**config.mk**
```make
export PLATFORM = asap7
export DESIGN_NAME = ifu_fetch
export DESIGN_NICKNAME = d
export VERILOG_FILES = /design/src/rtl/ifu_fetch_pkg.sv /design/src/rtl/ifu_next_pc.sv /design/src/rtl/ifu_fetch.sv
export SDC_FILE = /design/constraint.sdc
export NUM_CORES = 1
export LEC_CHECK = 0
export BUFFER_PORTS_ARGS = -buffer_cell BUFx2_ASAP7_75t_R
export CAP_MARGIN = 20
export CORE_ASPECT_RATIO = 2
export CORE_MARGIN = 1.5
export CORE_UTILIZATION = 51
export CORNER = TC
export DETAILED_ROUTE_END_ITERATION = 12
export PLACE_DENSITY_LB_ADDON = 0.08
export SLEW_MARGIN = 25
export SYNTH_ARGS = -nofsm -noshare
export SYNTH_HDL_FRONTEND = slang
export SYNTH_HIERARCHICAL = 1
export SYNTH_MINIMUM_KEEP_SIZE = 0
export SYNTH_SLANG_ARGS = --single-unit
```
**constraint.sdc**
```tcl
# times in ps, capacitances in fF
create_clock -name clk -period 390 [get_ports clk]
set_input_delay 78 -clock clk [delete_from_list [all_inputs] [get_ports clk]]
set_output_delay 78 -clock clk [all_outputs]
set_load 3 [all_outputs]
```
**src/rtl/ifu_fetch_pkg.sv**
```systemverilog
// rtl/ifu_fetch_pkg.sv - shared types and constants for the instruction fetch unit
package ifu_fetch_pkg;

    typedef enum logic [1:0] {
        ST_IDLE = 2'd0,
        ST_REQ  = 2'd1,
        ST_WAIT = 2'd2,
        ST_DONE = 2'd3
    } fetch_state_t;

    localparam logic [1:0] PC_S_INC = 2'd0;
    localparam logic [1:0] PC_S_BR  = 2'd1;
    localparam logic [1:0] PC_S_ALU = 2'd2;

    localparam logic [31:0] PC_STEP   = 32'd4;
    localparam logic [31:0] BR_PC_OFS = 32'd8;

    // Word offset of a branch: sign-extended imm24 scaled to bytes.
    function automatic logic [31:0] br_offset(input logic [23:0] imm24);
        return {{6{imm24[23]}}, imm24, 2'b00};
    endfunction

endpackage

```
**src/rtl/ifu_next_pc.sv**
```systemverilog
// rtl/ifu_next_pc.sv - combinational next-PC select and branch target adder
module ifu_next_pc
    import ifu_fetch_pkg::*;
(
    input  logic [31:0] pc,
    input  logic [31:0] ir_pc,
    input  logic [1:0]  pc_s,
    input  logic [23:0] imm24,
    input  logic [31:0] alu_f,
    output logic [31:0] next_pc
);

    logic [31:0] br_target;

    // Branch base is the fetch address of the current instruction plus the pipeline offset.
    assign br_target = ir_pc + BR_PC_OFS + br_offset(imm24);

    always_comb begin
        next_pc = pc;
        case (pc_s)
            PC_S_INC: next_pc = pc + PC_STEP;
            PC_S_BR:  next_pc = br_target;
            PC_S_ALU: next_pc = {alu_f[31:2], 2'b00};
            default:  next_pc = pc;
        endcase
    end

endmodule

```
**src/rtl/ifu_fetch.sv**
```systemverilog
// rtl/ifu_fetch.sv - PC/IR owner with variable-latency instruction memory handshake
// Optional fetch watchdog enabled by defining IFU_FETCH_TIMEOUT_EN.
module ifu_fetch
    import ifu_fetch_pkg::*;
#(
    parameter logic [31:0] RESET_PC       = 32'h0000_0000,
    parameter int          TIMEOUT_CYCLES = 64
) (
    input  logic        clk,
    input  logic        rst,
    input  logic        write_ir,
    input  logic        write_pc,
    input  logic [1:0]  pc_s,
    input  logic [23:0] imm24,
    input  logic [31:0] alu_f,
    output logic        imem_req,
    output logic [31:0] imem_addr,
    input  logic        imem_ack,
    input  logic [31:0] imem_rdata,
    output logic [31:0] I,
    output logic        W_IR_valid,
    output logic [31:0] pc,
    output logic [31:0] ir_pc,
    output logic        fetch_err
);

    fetch_state_t state;
    logic [31:0]  next_pc;

    ifu_next_pc u_next_pc (
        .pc      (pc),
        .ir_pc   (ir_pc),
        .pc_s    (pc_s),
        .imm24   (imm24),
        .alu_f   (alu_f),
        .next_pc (next_pc)
    );

`ifdef IFU_FETCH_TIMEOUT_EN
    localparam int CNT_W = $clog2(TIMEOUT_CYCLES + 1);

    logic [CNT_W-1:0] wait_cnt;
    logic             err_q;
    logic             timed_out;

    // Final unacknowledged cycle of the allowed window.
    assign timed_out = (wait_cnt == CNT_W'(TIMEOUT_CYCLES - 1));
    assign fetch_err = err_q;
`else
    logic unused_cfg;

    assign unused_cfg = (TIMEOUT_CYCLES > 0);
    assign fetch_err  = 1'b0;
`endif

    always_ff @(posedge clk or negedge rst) begin
        if (!rst) begin
            state      <= ST_IDLE;
            pc         <= RESET_PC;
            I          <= '0;
            ir_pc      <= '0;
            imem_req   <= 1'b0;
            imem_addr  <= '0;
            W_IR_valid <= 1'b0;
`ifdef IFU_FETCH_TIMEOUT_EN
            wait_cnt   <= '0;
            err_q      <= 1'b0;
`endif
        end else begin
            // PC update is independent of the fetch handshake.
            if (write_pc) begin
                pc <= next_pc;
            end

            case (state)
                ST_IDLE, ST_DONE: begin
                    if (write_ir) begin
                        imem_addr  <= {pc[31:2], 2'b00};
                        imem_req   <= 1'b1;
                        W_IR_valid <= 1'b0;
                        state      <= ST_REQ;
`ifdef IFU_FETCH_TIMEOUT_EN
                        wait_cnt   <= '0;
`endif
                    end else if (state == ST_IDLE) begin
                        W_IR_valid <= 1'b0;
                    end
                end
                ST_REQ, ST_WAIT: begin
                    if (imem_ack) begin
                        I          <= imem_rdata;
                        ir_pc      <= imem_addr;
                        imem_req   <= 1'b0;
                        W_IR_valid <= 1'b1;
                        state      <= ST_DONE;
`ifdef IFU_FETCH_TIMEOUT_EN
                    end else if (timed_out) begin
                        imem_req   <= 1'b0;
                        err_q      <= 1'b1;
                        state      <= ST_IDLE;
                    end else begin
                        wait_cnt   <= wait_cnt + 1'b1;
                        state      <= ST_WAIT;
`else
                    end else begin
                        state      <= ST_WAIT;
`endif
                    end
                end
                default: state <= ST_IDLE;
            endcase
        end
    end

endmodule

```
**asap7_excerpts/config.mk**
```make
# Excerpt of asap7/config.mk
# A value set with ?= is a default, which the design's own settings replace.
export DONT_USE_CELLS          = *x1p*_ASAP7* *xp*_ASAP7*
export DONT_USE_CELLS          += SDF* ICG*
export MIN_ROUTING_LAYER       ?= M2
export MIN_CLK_ROUTING_LAYER   ?= M4
export MAX_ROUTING_LAYER       ?= M7
```
**asap7_excerpts/tech.lef**
```lef
# Excerpt of asap7/lef/asap7_tech_1x_201209.lef
LAYER M1
  TYPE ROUTING ;
  DIRECTION VERTICAL ;
  PITCH 0.036 ;
  WIDTH 0.018 ;
END M1
LAYER M2
  TYPE ROUTING ;
  DIRECTION HORIZONTAL ;
  WIDTH 0.018 ;
  PITCH 0.045 0.036 ;
END M2
LAYER M3
  TYPE ROUTING ;
  DIRECTION VERTICAL ;
  PITCH 0.036 ;
  WIDTH 0.018 ;
END M3
LAYER M4
  TYPE ROUTING ;
  DIRECTION HORIZONTAL ;
  PITCH 0.048 ;
  WIDTH 0.024 ;
END M4
LAYER M5
  TYPE ROUTING ;
  DIRECTION VERTICAL ;
  PITCH 0.048 ;
  WIDTH 0.024 ;
END M5
LAYER M6
  TYPE ROUTING ;
  DIRECTION HORIZONTAL ;
  PITCH 0.064 ;
  WIDTH 0.032 ;
END M6
LAYER M7
  TYPE ROUTING ;
  DIRECTION VERTICAL ;
  PITCH 0.064 ;
  WIDTH 0.032 ;
  TYPE ROUTING ;
  DIRECTION VERTICAL ;
END M7
# Excerpt of asap7/lef/asap7sc7p5t_28_R_1x_220121a.lef
SITE asap7sc7p5t
  CLASS CORE ;
  SIZE 0.054 BY 0.270 ;
END asap7sc7p5t
```
**asap7_excerpts/setRC.tcl**
```tcl
# Excerpt of asap7/setRC.tcl
# Resistance in kohm and capacitance in fF, per um of wire. Final timing uses extracted values instead.
set_layer_rc -layer M2 -resistance 4.62311E-02 -capacitance 1.84542E-01
set_layer_rc -layer M3 -resistance 3.63251E-02 -capacitance 1.53955E-01
set_layer_rc -layer M4 -resistance 2.03083E-02 -capacitance 1.89434E-01
set_layer_rc -layer M5 -resistance 1.93005E-02 -capacitance 1.71593E-01
set_layer_rc -layer M6 -resistance 1.18619E-02 -capacitance 1.76146E-01
set_layer_rc -layer M7 -resistance 1.25311E-02 -capacitance 1.47030E-01
set_wire_rc -signal -resistance 3.23151E-02 -capacitance 1.73323E-01
set_wire_rc -clock -resistance 5.13971E-02 -capacitance 1.44549E-01
```
**asap7_excerpts/cells.lib**
```liberty
/* An excerpt, not the whole library; the values are those that the flow read. It holds, for a
   selection of cell families, the type with the most instances after synthesis of the first run. It
   also covers part of the worst setup path after synthesis of the first run. Some of that path's
   arcs have their delay table, in full. The other tables are samples, cut to their first index
   points. All files have the units and conditions of the first. Other cells, attributes and tables
   are omitted. */
/* asap7/lib/NLDM/asap7sc7p5t_AO_RVT_TT_nldm_211120.lib.gz */
library (asap7sc7p5t_AO_RVT_TT_nldm_211120) {
  delay_model : table_lookup;
  capacitive_load_unit (1,ff);
  leakage_power_unit : "1pW";
  time_unit : "1ps";
  voltage_unit : "1V";
  nom_temperature : 25;
  nom_voltage : 0.7;
  operating_conditions (PVT_0P7V_25C) {
    process : 1;
    temperature : 25;
    voltage : 0.7;
  }
  cell (AO21x1_ASAP7_75t_R) {
    area : 0.08748;
    leakage_power () {
      value : 121.333;
    }
    pin (Y) {
      direction : output;
      function : "(A1 * A2) + (B)";
    }
    pin (A1) {
      direction : input;
      capacitance : 0.556025;
    }
    pin (A2) {
      direction : input;
      capacitance : 0.57002;
    }
    pin (B) {
      direction : input;
      capacitance : 0.570737;
    }
  }
}
/* asap7/lib/NLDM/asap7sc7p5t_INVBUF_RVT_TT_nldm_220122.lib.gz */
library (asap7sc7p5t_INVBUF_RVT_TT_nldm_211120) {
  cell (INVx1_ASAP7_75t_R) {
    area : 0.04374;
    leakage_power () {
      value : 51.1588;
    }
    pin (Y) {
      direction : output;
      function : "!A";
    }
    pin (A) {
      direction : input;
      capacitance : 0.619928;
    }
  }
}
/* asap7/lib/NLDM/asap7sc7p5t_SEQ_RVT_TT_nldm_220123.lib */
library (asap7sc7p5t_SEQ_RVT_TT_nldm_220123) {
  lu_table_template (delay_template_7x7) {
    variable_1 : input_net_transition;
    variable_2 : total_output_net_capacitance;
  }
  power_lut_template (passive_power_template_7x1) {
    variable_1 : input_transition_time;
  }
  cell (DFFASRHQNx1_ASAP7_75t_R) {
    area : 0.37908;
    leakage_power () {
      value : 288.555;
    }
    pin (QN) {
      direction : output;
      function : "IQN";
      timing () {
        related_pin : "CLK";
        timing_sense : non_unate;
        timing_type : rising_edge;
        cell_fall (delay_template_7x7) {
          index_1 ("5, 10, 20, 40, 80, 160, 320");
          index_2 ("0.72, 1.44, 2.88, 5.76, 11.52, 23.04, 46.08");
          values ( \
            "52.3163, 58.133, 67.2161, 80.6453, 102.26, 141.037, 216.121", \
            "54.0278, 59.8579, 68.9454, 82.3745, 103.994, 142.767, 217.848", \
            "57.3852, 63.2169, 72.3062, 85.7377, 107.359, 146.133, 221.215", \
            "63.0432, 68.8819, 77.9739, 91.4094, 113.046, 151.79, 226.828", \
            "71.2421, 77.1001, 86.1947, 99.6339, 121.274, 160.028, 235.072", \
            "82.509, 88.3227, 97.4044, 110.844, 132.466, 171.227, 246.26", \
            "97.6352, 103.419, 112.47, 125.896, 147.549, 186.348, 261.403" \
          );
        }
      }
    }
    pin (CLK) {
      direction : input;
      capacitance : 0.462899;
      internal_power () {
        when : "(!D * !RESETN * !SETN * !QN)";
        rise_power (passive_power_template_7x1) {
          index_1 ("5, 10, 20");
          values ( \
            "0.267014, 0.264108, 0.259228" \
          );
        }
      }
    }
    pin (D) {
      direction : input;
      capacitance : 0.561679;
    }
    pin (RESETN) {
      direction : input;
      capacitance : 0.73979;
    }
    pin (SETN) {
      direction : input;
      capacitance : 1.07945;
    }
    ff (IQN,IQNN) {
      clear : "!SETN";
      clocked_on : "CLK";
      next_state : "!D";
      preset : "!RESETN";
    }
  }
}
/* asap7/lib/NLDM/asap7sc7p5t_SIMPLE_RVT_TT_nldm_211120.lib.gz */
library (asap7sc7p5t_SIMPLE_RVT_TT_nldm_211120) {
  lu_table_template (delay_template_7x7_x1) {
    variable_1 : input_net_transition;
    variable_2 : total_output_net_capacitance;
  }
  cell (AND3x2_ASAP7_75t_R) {
    area : 0.10206;
    pin (Y) {
      direction : output;
      function : "(A * B * C)";
      timing () {
        related_pin : "C";
        timing_sense : positive_unate;
        timing_type : combinational;
        cell_rise (delay_template_7x7_x1) {
          index_1 ("5, 10, 20, 40, 80, 160, 320");
          index_2 ("1.44, 2.88, 5.76, 11.52, 23.04, 46.08, 92.16");
          values ( \
            "28.4728, 32.6831, 39.7317, 52.047, 75.2912, 121.055, 212.298", \
            "29.4697, 33.7003, 40.7189, 53.0477, 76.2964, 122.062, 213.306", \
            "31.2282, 35.4503, 42.4822, 54.8021, 78.0484, 123.815, 215.06", \
            "34.4081, 38.6783, 45.7225, 58.0722, 81.328, 127.091, 218.334", \
            "39.4322, 43.8043, 50.9881, 63.4838, 86.8815, 132.658, 223.892", \
            "46.8616, 51.4151, 58.7576, 71.4573, 94.9585, 140.929, 232.218", \
            "57.3163, 62.2785, 70.1061, 83.1263, 106.639, 152.69, 244.015" \
          );
        }
      }
    }
    pin (A) {
      direction : input;
      capacitance : 0.590458;
    }
    pin (B) {
      direction : input;
      capacitance : 0.550805;
    }
    pin (C) {
      direction : input;
      capacitance : 0.584114;
    }
  }
}
```
# Yosys cells after proc, flatten, opt, wreduce, memory -nomap -nowiden
# Index checks and enable logic that the tools add are counted.
# word_totals
elab_cells	39
n_memories	0
in_bits	95
mem_bits_ro	0
latchBits	0
regBits	128
ram_bits	0
# classes
eq_ne	8
div_mod_pow	0
n_bitwise	0
n_shift	0
mux	11
reduce_logical	10
n_mul	0
magnitude_cmp	0
addsub	3
# op_table
cell	count
32-bit one-hot mux with 3 select lines	1
32-bit by 3-bit adder with 32-bit output (second input constant)	1
32-bit adder	1
32-bit by 4-bit adder with 32-bit output (second input constant)	1
2-bit AND reduction	5
2-bit equality test (second input constant)	3
1-bit 2-to-1 mux	6
2-bit by 1-bit equality test with 1-bit output (second input constant)	2
2-bit zero test	2
2-bit inequality test (second input constant)	2
1-bit one-hot mux with 2 select lines	2
2-bit one-hot mux with 2 select lines	1
2-bit OR reduction	2
3-bit inequality test (second input constant)	1
3-bit nonzero test	1
2-bit 2-to-1 mux	1

# Depth between registers and ports, before layout
# Gate-level depths: netlist of the first run.
# depth
word_depth	4
mapped_depth	13
ltp_nobuf	13

# Cells and area by module
# The synthesis of the first run kept the hierarchy.
# by_module_without_submodules
mod	seq_area_each_um2	cells_per_inst	area_per_inst_um2	n_inst
ifu_fetch	48.522	564	82.610	1
ifu_next_pc	0.000	534	60.303	1

# Worst setup path before layout of the first run
# No wires, ideal clock.
# synth_timing
kind	register to register
startpoint	register pc[2]
endpoint	register pc[31]
t_arrival_ps	432.7
path_stages_with_launch	12
setup_slack_ps	-51.4
setup_time_ps	8.7
cell_sequence	DFFASRHQNx1 -> INVx1 -> AND5x2 -> AND5x2 -> AND5x2 -> AND3x2 -> AND4x2 -> NAND2x1 -> XNOR2x1 -> AO22x1 -> OR3x1 -> AO21x1
# synth_via
elab_chain_len	2
# synth_rtl
element	line	text
start: declaration	ifu_fetch.sv:22	output logic [31:0] pc,
start signal: assignment	ifu_fetch.sv:72	pc <= next_pc;
32-bit by 3-bit adder with 32-bit output	ifu_next_pc.sv:21	PC_S_INC: next_pc = pc + PC_STEP;
32-bit one-hot mux with 3 select lines	ifu_next_pc.sv:20	case (pc_s)
net next_pc[31]	ifu_fetch.sv:28	logic [31:0] next_pc;
# The timed path passes the listed nets, and every way through them passes these cells.
# A chain may end at the register's enable or synchronous reset.

# Final worst setup path of the first run
# layout_timing
startpoint	register ir_pc[3]
endpoint	register pc[27]
# layout_via
elab_chain_len	3
# layout_rtl
element	line	text
start: declaration	ifu_fetch.sv:23	output logic [31:0] ir_pc,
start signal: assignment	ifu_fetch.sv:92	ir_pc <= imem_addr;
32-bit by 4-bit adder with 32-bit output	ifu_next_pc.sv:16	assign br_target = ir_pc + BR_PC_OFS + br_offset(imm24);
32-bit adder	ifu_next_pc.sv:16	
32-bit one-hot mux with 3 select lines	ifu_next_pc.sv:20	
net next_pc[27]	ifu_fetch.sv:28	
# The timed path passes the listed nets, and every way through them passes these cells.

# Cells and area after synthesis of the first run, for the excerpt's cell types
# synth_cells_by_type
cell_type	count	area_um2
AO21x1	158	13.822
INVx1	147	6.430
DFFASRHQNx1	128	48.522
AND3x2	1	0.102
types not in the excerpt (39)	664	74.037
total	1098	142.913

# Slew, load and delay along the worst setup path after synthesis of the first run
# No wires, ideal clock.
# synth_path_start
kind	register to register
launch_clk_at_ps	0.0
# synth_arcs
cell_type	pins	edges	input_transition_ps	fanout	load_fF	cell_delay_ps
DFFASRHQNx1	CLK->QN	rise->fall	0.0	2	1.62	57.5
INVx1	A->Y	fall->rise	29.1	8	8.46	46.4
AND5x2	A->Y	rise->rise	77.2	5	4.02	52.2
AND5x2	E->Y	rise->rise	28.6	4	3.46	48.8
AND5x2	D->Y	rise->rise	26.2	3	2.06	45.5
AND3x2	C->Y	rise->rise	20.6	4	2.68	35.0
AND4x2	D->Y	rise->rise	21.1	2	1.96	40.2
NAND2x1	B->Y	rise->fall	20.0	1	1.52	13.4
XNOR2x1	B->Y	fall->fall	18.9	1	0.41	21.3
AO22x1	A2->Y	fall->fall	13.5	1	0.59	26.2
OR3x1	A->Y	fall->fall	10.8	1	0.57	26.3
AO21x1	A2->Y	fall->fall	11.0	1	0.56	19.9
# synth_path_end
t_arrival_ps	432.7
required_ps	381.3
setup_slack_ps	-51.4

==> out/metrics.cfg, run 1 <==
[status]
status = complete, but fails checks
violations = setup timing

[power_and_ir_drop]
power.density_nw_per_um2 = 20700
peakVddDrop_uv = 8880
total_leakage_power_nw = 144
p_total_mw = 3.90

[synth]
synth-seq-cells = 128
synth.most_common_cell = AO21x1
syn_area_um2 = 143
ys.flop_type = DFFASRHQNx1
synth_top_cell_by_area = DFFASRHQNx1
synth_common_cells = AO21x1 (158), INVx1 (147), DFFASRHQNx1 (128)
synth.avg_cell_area_um2 = 0.130
yosys_warnings = 33
seq_area_frac_synth = 0.340
yosysUniqueCellTypes = 43
ys_async_sr_fraction = 1.00
netlist_instances = 1098
synth_top_area_frac = 0.340
yosys-top-cells-area = DFFASRHQNx1 (34%), AO21x1 (9.7%), XOR2x2 (7.0%)

[setup_path]
crit_arrival_ps = 501
rr_worst_depth = 14
worstSetupPathType = flip-flop to flip-flop
worstPathCellList = INVx2 -> XNOR2x2 -> AND3x1 -> FAx1 -> INVx1 -> AO32x1 -> BUFx3 -> OA21x2 -> OA21x2 -> OA211x2 -> OA21x2 -> OA21x2 -> OA21x2 -> AO21x1
required_ps = 458
critPathMaxStageDelay_ps = 60
crit_top_cell = OA21x2
crit_path_top_delay_cell = DFFASRHQNx1
start_kind = flip-flop
crit_path_end_kind = flip-flop
cp_max_fo = 3

[placement]
placed_area_um2 = 180
io_buffers = 218
dp_cells = 1723
place_congestion = 0.580
hpwl_um = 3200

[cells_and_area]
areaGrowthSynthToFinish_pct = 32.1
multi_input_area_um2 = 83.2
nNetsFinal = 1675
fin_area_um2 = 189
drive_gt1_frac = 0.514
postLayoutCoreUtil = 0.683
fill_cells = 1610
stdcell_count = 1766
antennaDiodeCount = 0
seq_area_um2 = 48.5

[global_route]
grt_overflow = 0
grt_usage = 0.123
grt_first_pass_wirelength_um = 6070
grt_pass1_vias = 11500
grt_start_max_net_pins = 65

[routing]
wire_per_inst_um = 2.30
wl_m3_um = 2310
first_iter_violations = 236
drt_wl_total_um = 4070
route.m4.wl_um = 391
dr.pass1.iters = 4
ant_nets = 0
vias = 12100
viasPerCell = 6.84
drc = 0
m2Wirelength_um = 1210

[timing]
fin_setup_tns_ps = -414
hold_viol = 0
rsz0062_at_grt = true
max_slew.worst_pin.slew_ps = 144
final.setup.worst_slack_ps = -43.6
clock.fmax_ghz = 2.31
drv_slew = 0
fin_skew_ps = 9.82
timing.final.crit_share = 1.11
slew_headroom = 0.550
finalSetupViolCount = 17
period_needed_ps = 434

[floorplanning]
die_w_um = 14.8
dieArea_um2 = 396
ioPinCount = 226
fp.coreArea_um2 = 277
initial_core_util = 0.517
fp.dieH_um = 26.7
rows = 87

[cts]
cts_max_level = 4
clk_latency_ps = 82
cts_tree = done
cts_sinks = 128
clk_pin_slew_worst_paths_ps = 14
cts_root_buf = BUFx8
clk_path_buf_depth = 2
cts_made_buffers = 17
postCtsHoldBufs = 0

[flow_run]
drv_cap = 0

[min_path]
hold_path_class = input pin to asynchronous set/reset pin

## state kept, by name, summed over array words and instances (netlist names)
name / cells
imem_addr: 30
pc: 32
state: 2
I: 32
imem_req: 1
W_IR_valid: 1
ir_pc: 30
## routing by layer
layer,track usage,part of all wire
M4,0.0474,0.096
M6,0,0
M3,0.300,0.57
M2,0.205,0.30
M7,0,0
M5,0.0381,0.039
## worst max-delay path, delay by kind of cell (launching register included)
kind                       cells  cell delay, ps
buffers and inverters          3              52
adders and majority gates      1              30
DFF                            1              60
xor gates and xnor gates       1              37
and+or+nand+nor                1              21
AOI/OAI and AO/OA              8             219
## worst paths after layout
| path | from | endpoint | slack (ps) |
|---|---|---|---|
| worst max-delay path | ir_pc[3] | pc[27] | -44 |
| worst min-delay path | rst | imem_addr[22] | 7 |
| worst max register to register | ir_pc[3] | pc[27] | -44 |
| worst min register to register | W_IR_valid | W_IR_valid | 67 |
| max in group asynchronous | rst | ir_pc[5] | 262 |
| min in group clk | imem_rdata[12] | I[12] | 29 |
## area by class of cell
class | instances | area share
timing repair buffer | 392 | 0.169
sequential | 128 | 0.257
tie | 135 | 0.0313
clock buffer | 20 | 0.0312
tap | 174 | 0.0269
inverter | 147 | 0.0357
clock inverter | 12 | 0.00850
multi-input combinational | 758 | 0.441
## where the power goes
group | internal, mW | leakage, nW | switching [mW] | total (mW)
combinational | 1.37 | 110 | 1.26 | 2.63
clock | 0.337 | 10.7 | 0.209 | 0.545
sequential | 0.651 | 22.6 | 0.0787 | 0.730
## per-stage QoR
step | hold slack, ps | setup WS [ps]
after floorplan | 56.8 | -37.2
after global placement | 66.1 | -69.2
after detailed placement | 66.5 | -72.9
after CTS | 6.56 | -37.7
after global routing | 9.00 | -53.1
final | 7.44 | -43.6
## repair_timing
action | CTS | global route
pin swaps | 34 | 8
resized for setup | 3 | 1
setup buffers | 8 | 3
cloned | 0 | 0
endpoints found under the setup margin | 16 | 18
## logic make-up after synthesis
| logic type | synth area share |
|---|---|
| AO/OA/AOI/OAI | 0.262 |
| XOR/XNOR | 0.119 |
| adder cells (fa/ha/maj) | 0.0170 |
| buffers and inverters | 0.0813 |
| flip-flops | 0.340 |
| other | 0.000612 |
| AND/OR/NAND/NOR | 0.180 |
## layout by cell type, fill, tap and decap left out, types with 19 or more instances in the layout
cell type and n:
AO21x2 31, NAND2x1 27, OA21x2 84, INVx1 127, BUFx2 217, DFFASRHQNx1 128, AND2x2 75, XNOR2x2 43
BUFx3 162, TIEHIx1 128, INVx2 19, AND3x1 57, AO21x1 157, NOR2x1 55, XOR2x2 62
No activity file was read; power rests on OpenSTA's default activity.
==> inputs of run 2 (changes only) <==
--- a/config.mk
+++ b/config.mk
@@ -7,9 +7,11 @@
 export LEC_CHECK = 0
 export BUFFER_PORTS_ARGS = -buffer_cell BUFx2_ASAP7_75t_R
 export CAP_MARGIN = 20
+export CELL_PAD_IN_SITES_DETAIL_PLACEMENT = 2
+export CELL_PAD_IN_SITES_GLOBAL_PLACEMENT = 2
 export CORE_ASPECT_RATIO = 2
 export CORE_MARGIN = 1.5
-export CORE_UTILIZATION = 51
+export CORE_UTILIZATION = 33
 export CORNER = TC
 export DETAILED_ROUTE_END_ITERATION = 12
 export PLACE_DENSITY_LB_ADDON = 0.08
==> run 2 against run 1 <==
Net effect:
- the flow still finishes with violations (setup timing)
- cell count increased by 4.4%
- non-clock buffer count rose by 36
- final area rose by 2.3%
- clock power increased by 2%
- worst hold slack improved by 14 ps
- global-route usage decreased by 2.0 points
- sequential power about the same
- total power grew 2.5%
==> out/metrics.cfg, run 2 (synthesis gave the netlist of run 1 again) <==
[power_and_ir_drop]
peakVddDrop_uv = 7100
p_total_mw = 4.00
power.density_nw_per_um2 = 20700
total_leakage_power_nw = 149

[global_route]
grt_overflow = 0
grt_pass1_vias = 12600
grt_start_max_net_pins = 66
grt_first_pass_wirelength_um = 7240
grt_usage = 0.103

[setup_path]
crit_arrival_ps = 487
worstSetupPathType = flip-flop to flip-flop
crit_path_end_kind = flip-flop
cp_max_fo = 4
start_kind = flip-flop
timing.rr.end = pc[21]
timing.rr.start = ir_pc[3]
ff2ff_setup_slack_ps = -39
critPathLaunch = ir_pc[3]
rr_worst_depth = 13
required_ps = 448
crit_path_end = pc[21]

[cts]
cts_sinks = 128
clk_pin_slew_worst_paths_ps = 13
cts_root_buf = BUFx8
cts_made_buffers = 17
clk_path_buf_depth = 2
postCtsHoldBufs = 0
cts_max_level = 4
clk_latency_ps = 81
cts_tree = done

[placement]
placed_area_um2 = 184
io_buffers = 218
place_congestion = 0.597
hpwl_um = 3920
dp_cells = 1792
dp_slack_ps = -60.7

[routing]
wl_m3_um = 2820
viasPerCell = 6.70
m2Wirelength_um = 1600
drc = 0
first_iter_violations = 213
wire_per_inst_um = 2.68
vias = 12300
route.m4.wl_um = 353
drt_wl_total_um = 4950
dr.pass1.iters = 4
ant_nets = 0

[floorplanning]
initial_core_util = 0.334
rows = 108
fp.coreArea_um2 = 428
dieArea_um2 = 574
fp.dieH_um = 32.4
ioPinCount = 226
die_w_um = 17.7

[timing]
clock.fmax_ghz = 2.33
max_slew.worst_pin.slew_ps = 158
finalSetupViolCount = 17
timing.final.crit_share = 1.10
period_needed_ps = 429
hold-worst-slack_ps = 21.6
slew_headroom = 0.505
final.setup.worst_slack_ps = -39.4
rsz0062_at_grt = true
hold_viol = 0
drv_slew = 0
fin_skew_ps = 7.08
fin_setup_tns_ps = -373

[status]
violations = setup timing
status = complete, but fails checks

[cells_and_area]
fin_area_um2 = 193
final_cell_mix = BUFx2 (218), BUFx3 (197), AO21x1 (157)
stdcell_count = 1844
drive_gt1_frac = 0.527
largestRegisters = I (32), pc (32)
final_common_cell = BUFx2
antennaDiodeCount = 0
areaGrowthSynthToFinish_pct = 35.1
nNetsFinal = 1711
postLayoutCoreUtil = 0.451

[min_path]
hold_path_class = input pin to asynchronous set/reset pin

[flow_run]
drv_cap = 0

## run 2: repair_timing
action / CTS / global route
endpoints found under the hold margin: 0 / 0
gates resized for setup: 6 / 6
setup buffers: 13 / 8
pin swaps: 37 / 12
gates cloned: 0 / 0
setup endpoints to repair: 18 / 19
## run 2: worst min path at each step
| stage | start | to | slack [ps] |
|---|---|---|---|
| global route | rst | imem_addr[18] | 17 |
| floorplan | rst | I[0] | 57 |
| detailed placement | W_IR_valid | W_IR_valid | 68 |
| global placement | W_IR_valid | W_IR_valid | 66 |
| CTS | rst | imem_addr[18] | 17 |
| finish | rst | imem_addr[18] | 22 |
## run 2: layer usage
layer,up-vias,track usage,part of all wire
M5,0,0.0302,0.037
M6,0,0,0
M2,7118,0.173,0.32
M3,482,0.250,0.57
M4,116,0.0402,0.071
M1,4631,-,-
M7,-,0,0
## run 2: layout make-up
type                            count  area [µm²]
Fill cell                        2931         235
Multi-Input combinational cell    758        83.3
Sequential cell                   128        48.5
Timing Repair Buffer              428        35.1
Inverter                          147        6.77
Clock buffer                       23        6.34
Tap cell                          216        6.30
Tie cell                          135        5.90
Clock inverter                      9       0.860
## run 2: where the power goes
part | total (mW) | internal (mW) | switching [mW] | leakage [nW]
Combinational | 2.71 | 1.42 | 1.30 | 116
Clock | 0.556 | 0.353 | 0.203 | 10.9
Sequential | 0.732 | 0.651 | 0.0810 | 22.6
## run 2: critical path, stage by stage, from the launching register on
cell and delay (ps):
DFFASRHQNx1 59, INVx2 13, XNOR2x2 37, AND3x1 21, FAx1 29, INVx1 13, AO32x1 35, OA211x2 37
OA211x2 41, OA21x2 28, XOR2x2 33, OA21x2 20, OA22x2 21, AO21x1 18
==> inputs of run 3 (changes only) <==
--- a/config.mk
+++ b/config.mk
@@ -11,7 +11,7 @@
 export CELL_PAD_IN_SITES_GLOBAL_PLACEMENT = 2
 export CORE_ASPECT_RATIO = 2
 export CORE_MARGIN = 1.5
-export CORE_UTILIZATION = 33
+export CORE_UTILIZATION = 36
 export CORNER = TC
 export DETAILED_ROUTE_END_ITERATION = 12
 export PLACE_DENSITY_LB_ADDON = 0.08
==> constraint.sdc (replaced) <==
# times in ps, capacitances in fF
create_clock -name clk -period 440 [get_ports clk]
set_input_delay 44 -clock clk [delete_from_list [all_inputs] [get_ports clk]]
set_output_delay 44 -clock clk [all_outputs]
set_load 3 [all_outputs]
==> run 3 against run 2 <==
Net effect:
- the flow now finishes without violations
- worst hold slack got worse by 20 ps
- clock skew rose by 1.5 ps
- critical endpoint unchanged
- worst setup slack gained 43 ps
- clock power down 8.6%
- combinational power fell by 21%
==> out/metrics.cfg, run 3 (synthesis gave the netlist of run 1 again) <==
[status]
status = finished clean

[routing]
ant_nets = 0
vias = 11800
wire_per_inst_um = 2.75
first_iter_violations = 168
viasPerCell = 6.89
drt_wl_total_um = 4720
dr.pass1.iters = 4
drc = 0

[power_and_ir_drop]
p_sw_mw = 1.34
power.density_nw_per_um2 = 18200
p_sw_frac = 0.406
p_total_mw = 3.30
p_clk_frac = 0.154
combPwrFrac = 0.651
power.internal_mw = 1.96
p_seq_frac = 0.195
peakVddDrop_uv = 4240
total_leakage_power_nw = 132

[placement]
dp_cells = 1643
io_buffers = 218
hpwl_um = 3590
place_congestion = 0.611

[cts]
cts_made_buffers = 17
clk_latency_ps = 82
cts_max_level = 4
clk_path_buf_depth = 2
cts_tree = done
clk_pin_slew_worst_paths_ps = 13
cts_root_buf = BUFx8
cts_sinks = 128

[setup_path]
worstSetupPathType = flip-flop to flip-flop
crit_arrival_ps = 494
start_kind = flip-flop
crit_path_end_kind = flip-flop
cp_max_fo = 4
required_ps = 498

[global_route]
grt_usage = 0.107
grt_first_pass_wirelength_um = 6950
grt_pass1_vias = 11900
grt_start_max_net_pins = 78
grt_overflow = 0

[min_path]
hold_path_class = input pin to asynchronous set/reset pin

[timing]
fin_skew_ps = 8.57
rsz0062_at_grt = true
hold-worst-slack_ps = 1.64
drv_slew = 0
clock.fmax_ghz = 2.29
hold_viol = 0
max_slew.worst_pin.slew_ps = 201
fin_setup_tns_ps = 0
period_needed_ps = 436
finalSetupViolCount = 0
slew_headroom = 0.373
timing.final.crit_share = 0.991

[cells_and_area]
drive_gt1_frac = 0.474
final_cell_mix = BUFx2 (252), AO21x1 (158), INVx1 (144)
areaGrowthSynthToFinish_pct = 27.0
postLayoutCoreUtil = 0.465
stdcell_count = 1715
multi_input_area_um2 = 82.7
nNetsFinal = 1592
antennaDiodeCount = 0
seq_area_um2 = 48.5
fill_cells = 2721
final_common_cell = BUFx2
largestRegisters = I (32), pc (32)

[floorplanning]
die_w_um = 17.1
fp.dieH_um = 31.2
ioPinCount = 226
initial_core_util = 0.366
rows = 103
fp.coreArea_um2 = 390
dieArea_um2 = 533

[flow_run]
drv_cap = 0

[run 3: cell count changes in the layout (fill, tap and decap cells not counted), moves of 2 or more]
cell / before / now
INVx1: 125 / 144
BUFx2: 218 / 252
AND2x2: 75 / 78
INVx2: 21 / 3
AND2x4: 3 / 0
BUFx3: 197 / 51
BUFx10: 3 / 6
INVx4: 4 / 0
INVx6: 2 / 0
AND3x4: 2 / 0
BUFx24: 0 / 2
BUFx6f: 13 / 5
[run 3: through the flow]
stage               setup WS, ps  instance area, µm²
floorplan                  0.153                 149
global placement           -3.13                 170
detailed placement         -6.27                 170
CTS                        -4.78                 180
global route               -5.16                 181
finish                      4.02                 181
[run 3: cell type report]
cell class                 instances  area share
sequential                       128       0.267
clock buffer                      27      0.0387
clock inverter                     5     0.00233
multi-input combinational        758       0.456
tie                              135      0.0325
inverter                         147      0.0357
tap                              206      0.0331
timing repair buffer             309       0.134
[run 3: repair_timing]
action                                  CTS  global route
endpoints found under the setup margin    6             6
pin swaps                                 5             7
gates resized for setup                   1             3
hold endpoints to repair                 45             0
hold buffers                             33             0
setup buffers                             4             1
[run 3: worst max-delay path, stage by stage (launching register included)]
cell         delay, ps
DFFASRHQNx1         55
INVx1               17
XNOR2x2             38
AND3x1              21
FAx1                28
INVx1               14
AO32x2              41
OA211x2             35
OA211x2             40
OA21x2              28
XOR2x2              33
OA21x2              21
OA22x2              22
AO21x1              18
[run 3: final timing paths]
path	start	end	slack, ps	depth (start not counted)
max	ir_pc[3]	pc[21]	4	13
max reg2reg	ir_pc[3]	pc[21]	4	13
max in group asynchronous	rst	I[27]	314	5
min in group clk	imem_rdata[6]	I[6]	15	4
min reg2reg	W_IR_valid	W_IR_valid	69	1
min	rst	ir_pc[22]	2	3
[run 3: routing by layer]
| layer | global-route usage | vias to the layer above | wire (µm) |
|---|---|---|---|
| M7 | 0 | - | 0 |
| M4 | 0.0465 | 105 | 386 |
| M5 | 0.0317 | 0 | 167 |
| M1 | - | 4393 | - |
| M3 | 0.253 | 505 | 2640 |
| M6 | 0 | 0 | 0 |
| M2 | 0.184 | 6814 | 1520 |
[run 3: power groups by stage]
stage / logic, mW / clock network (mW) / registers, mW
after CTS: 2.16 / 0.514 / 0.645
after global routing: 2.24 / 0.526 / 0.652
final: 2.15 / 0.508 / 0.644
after detailed placement: 2.13 / 0 / 0.652
after floorplan: 1.66 / 0 / 0.639
after global placement: 2.11 / 0 / 0.647
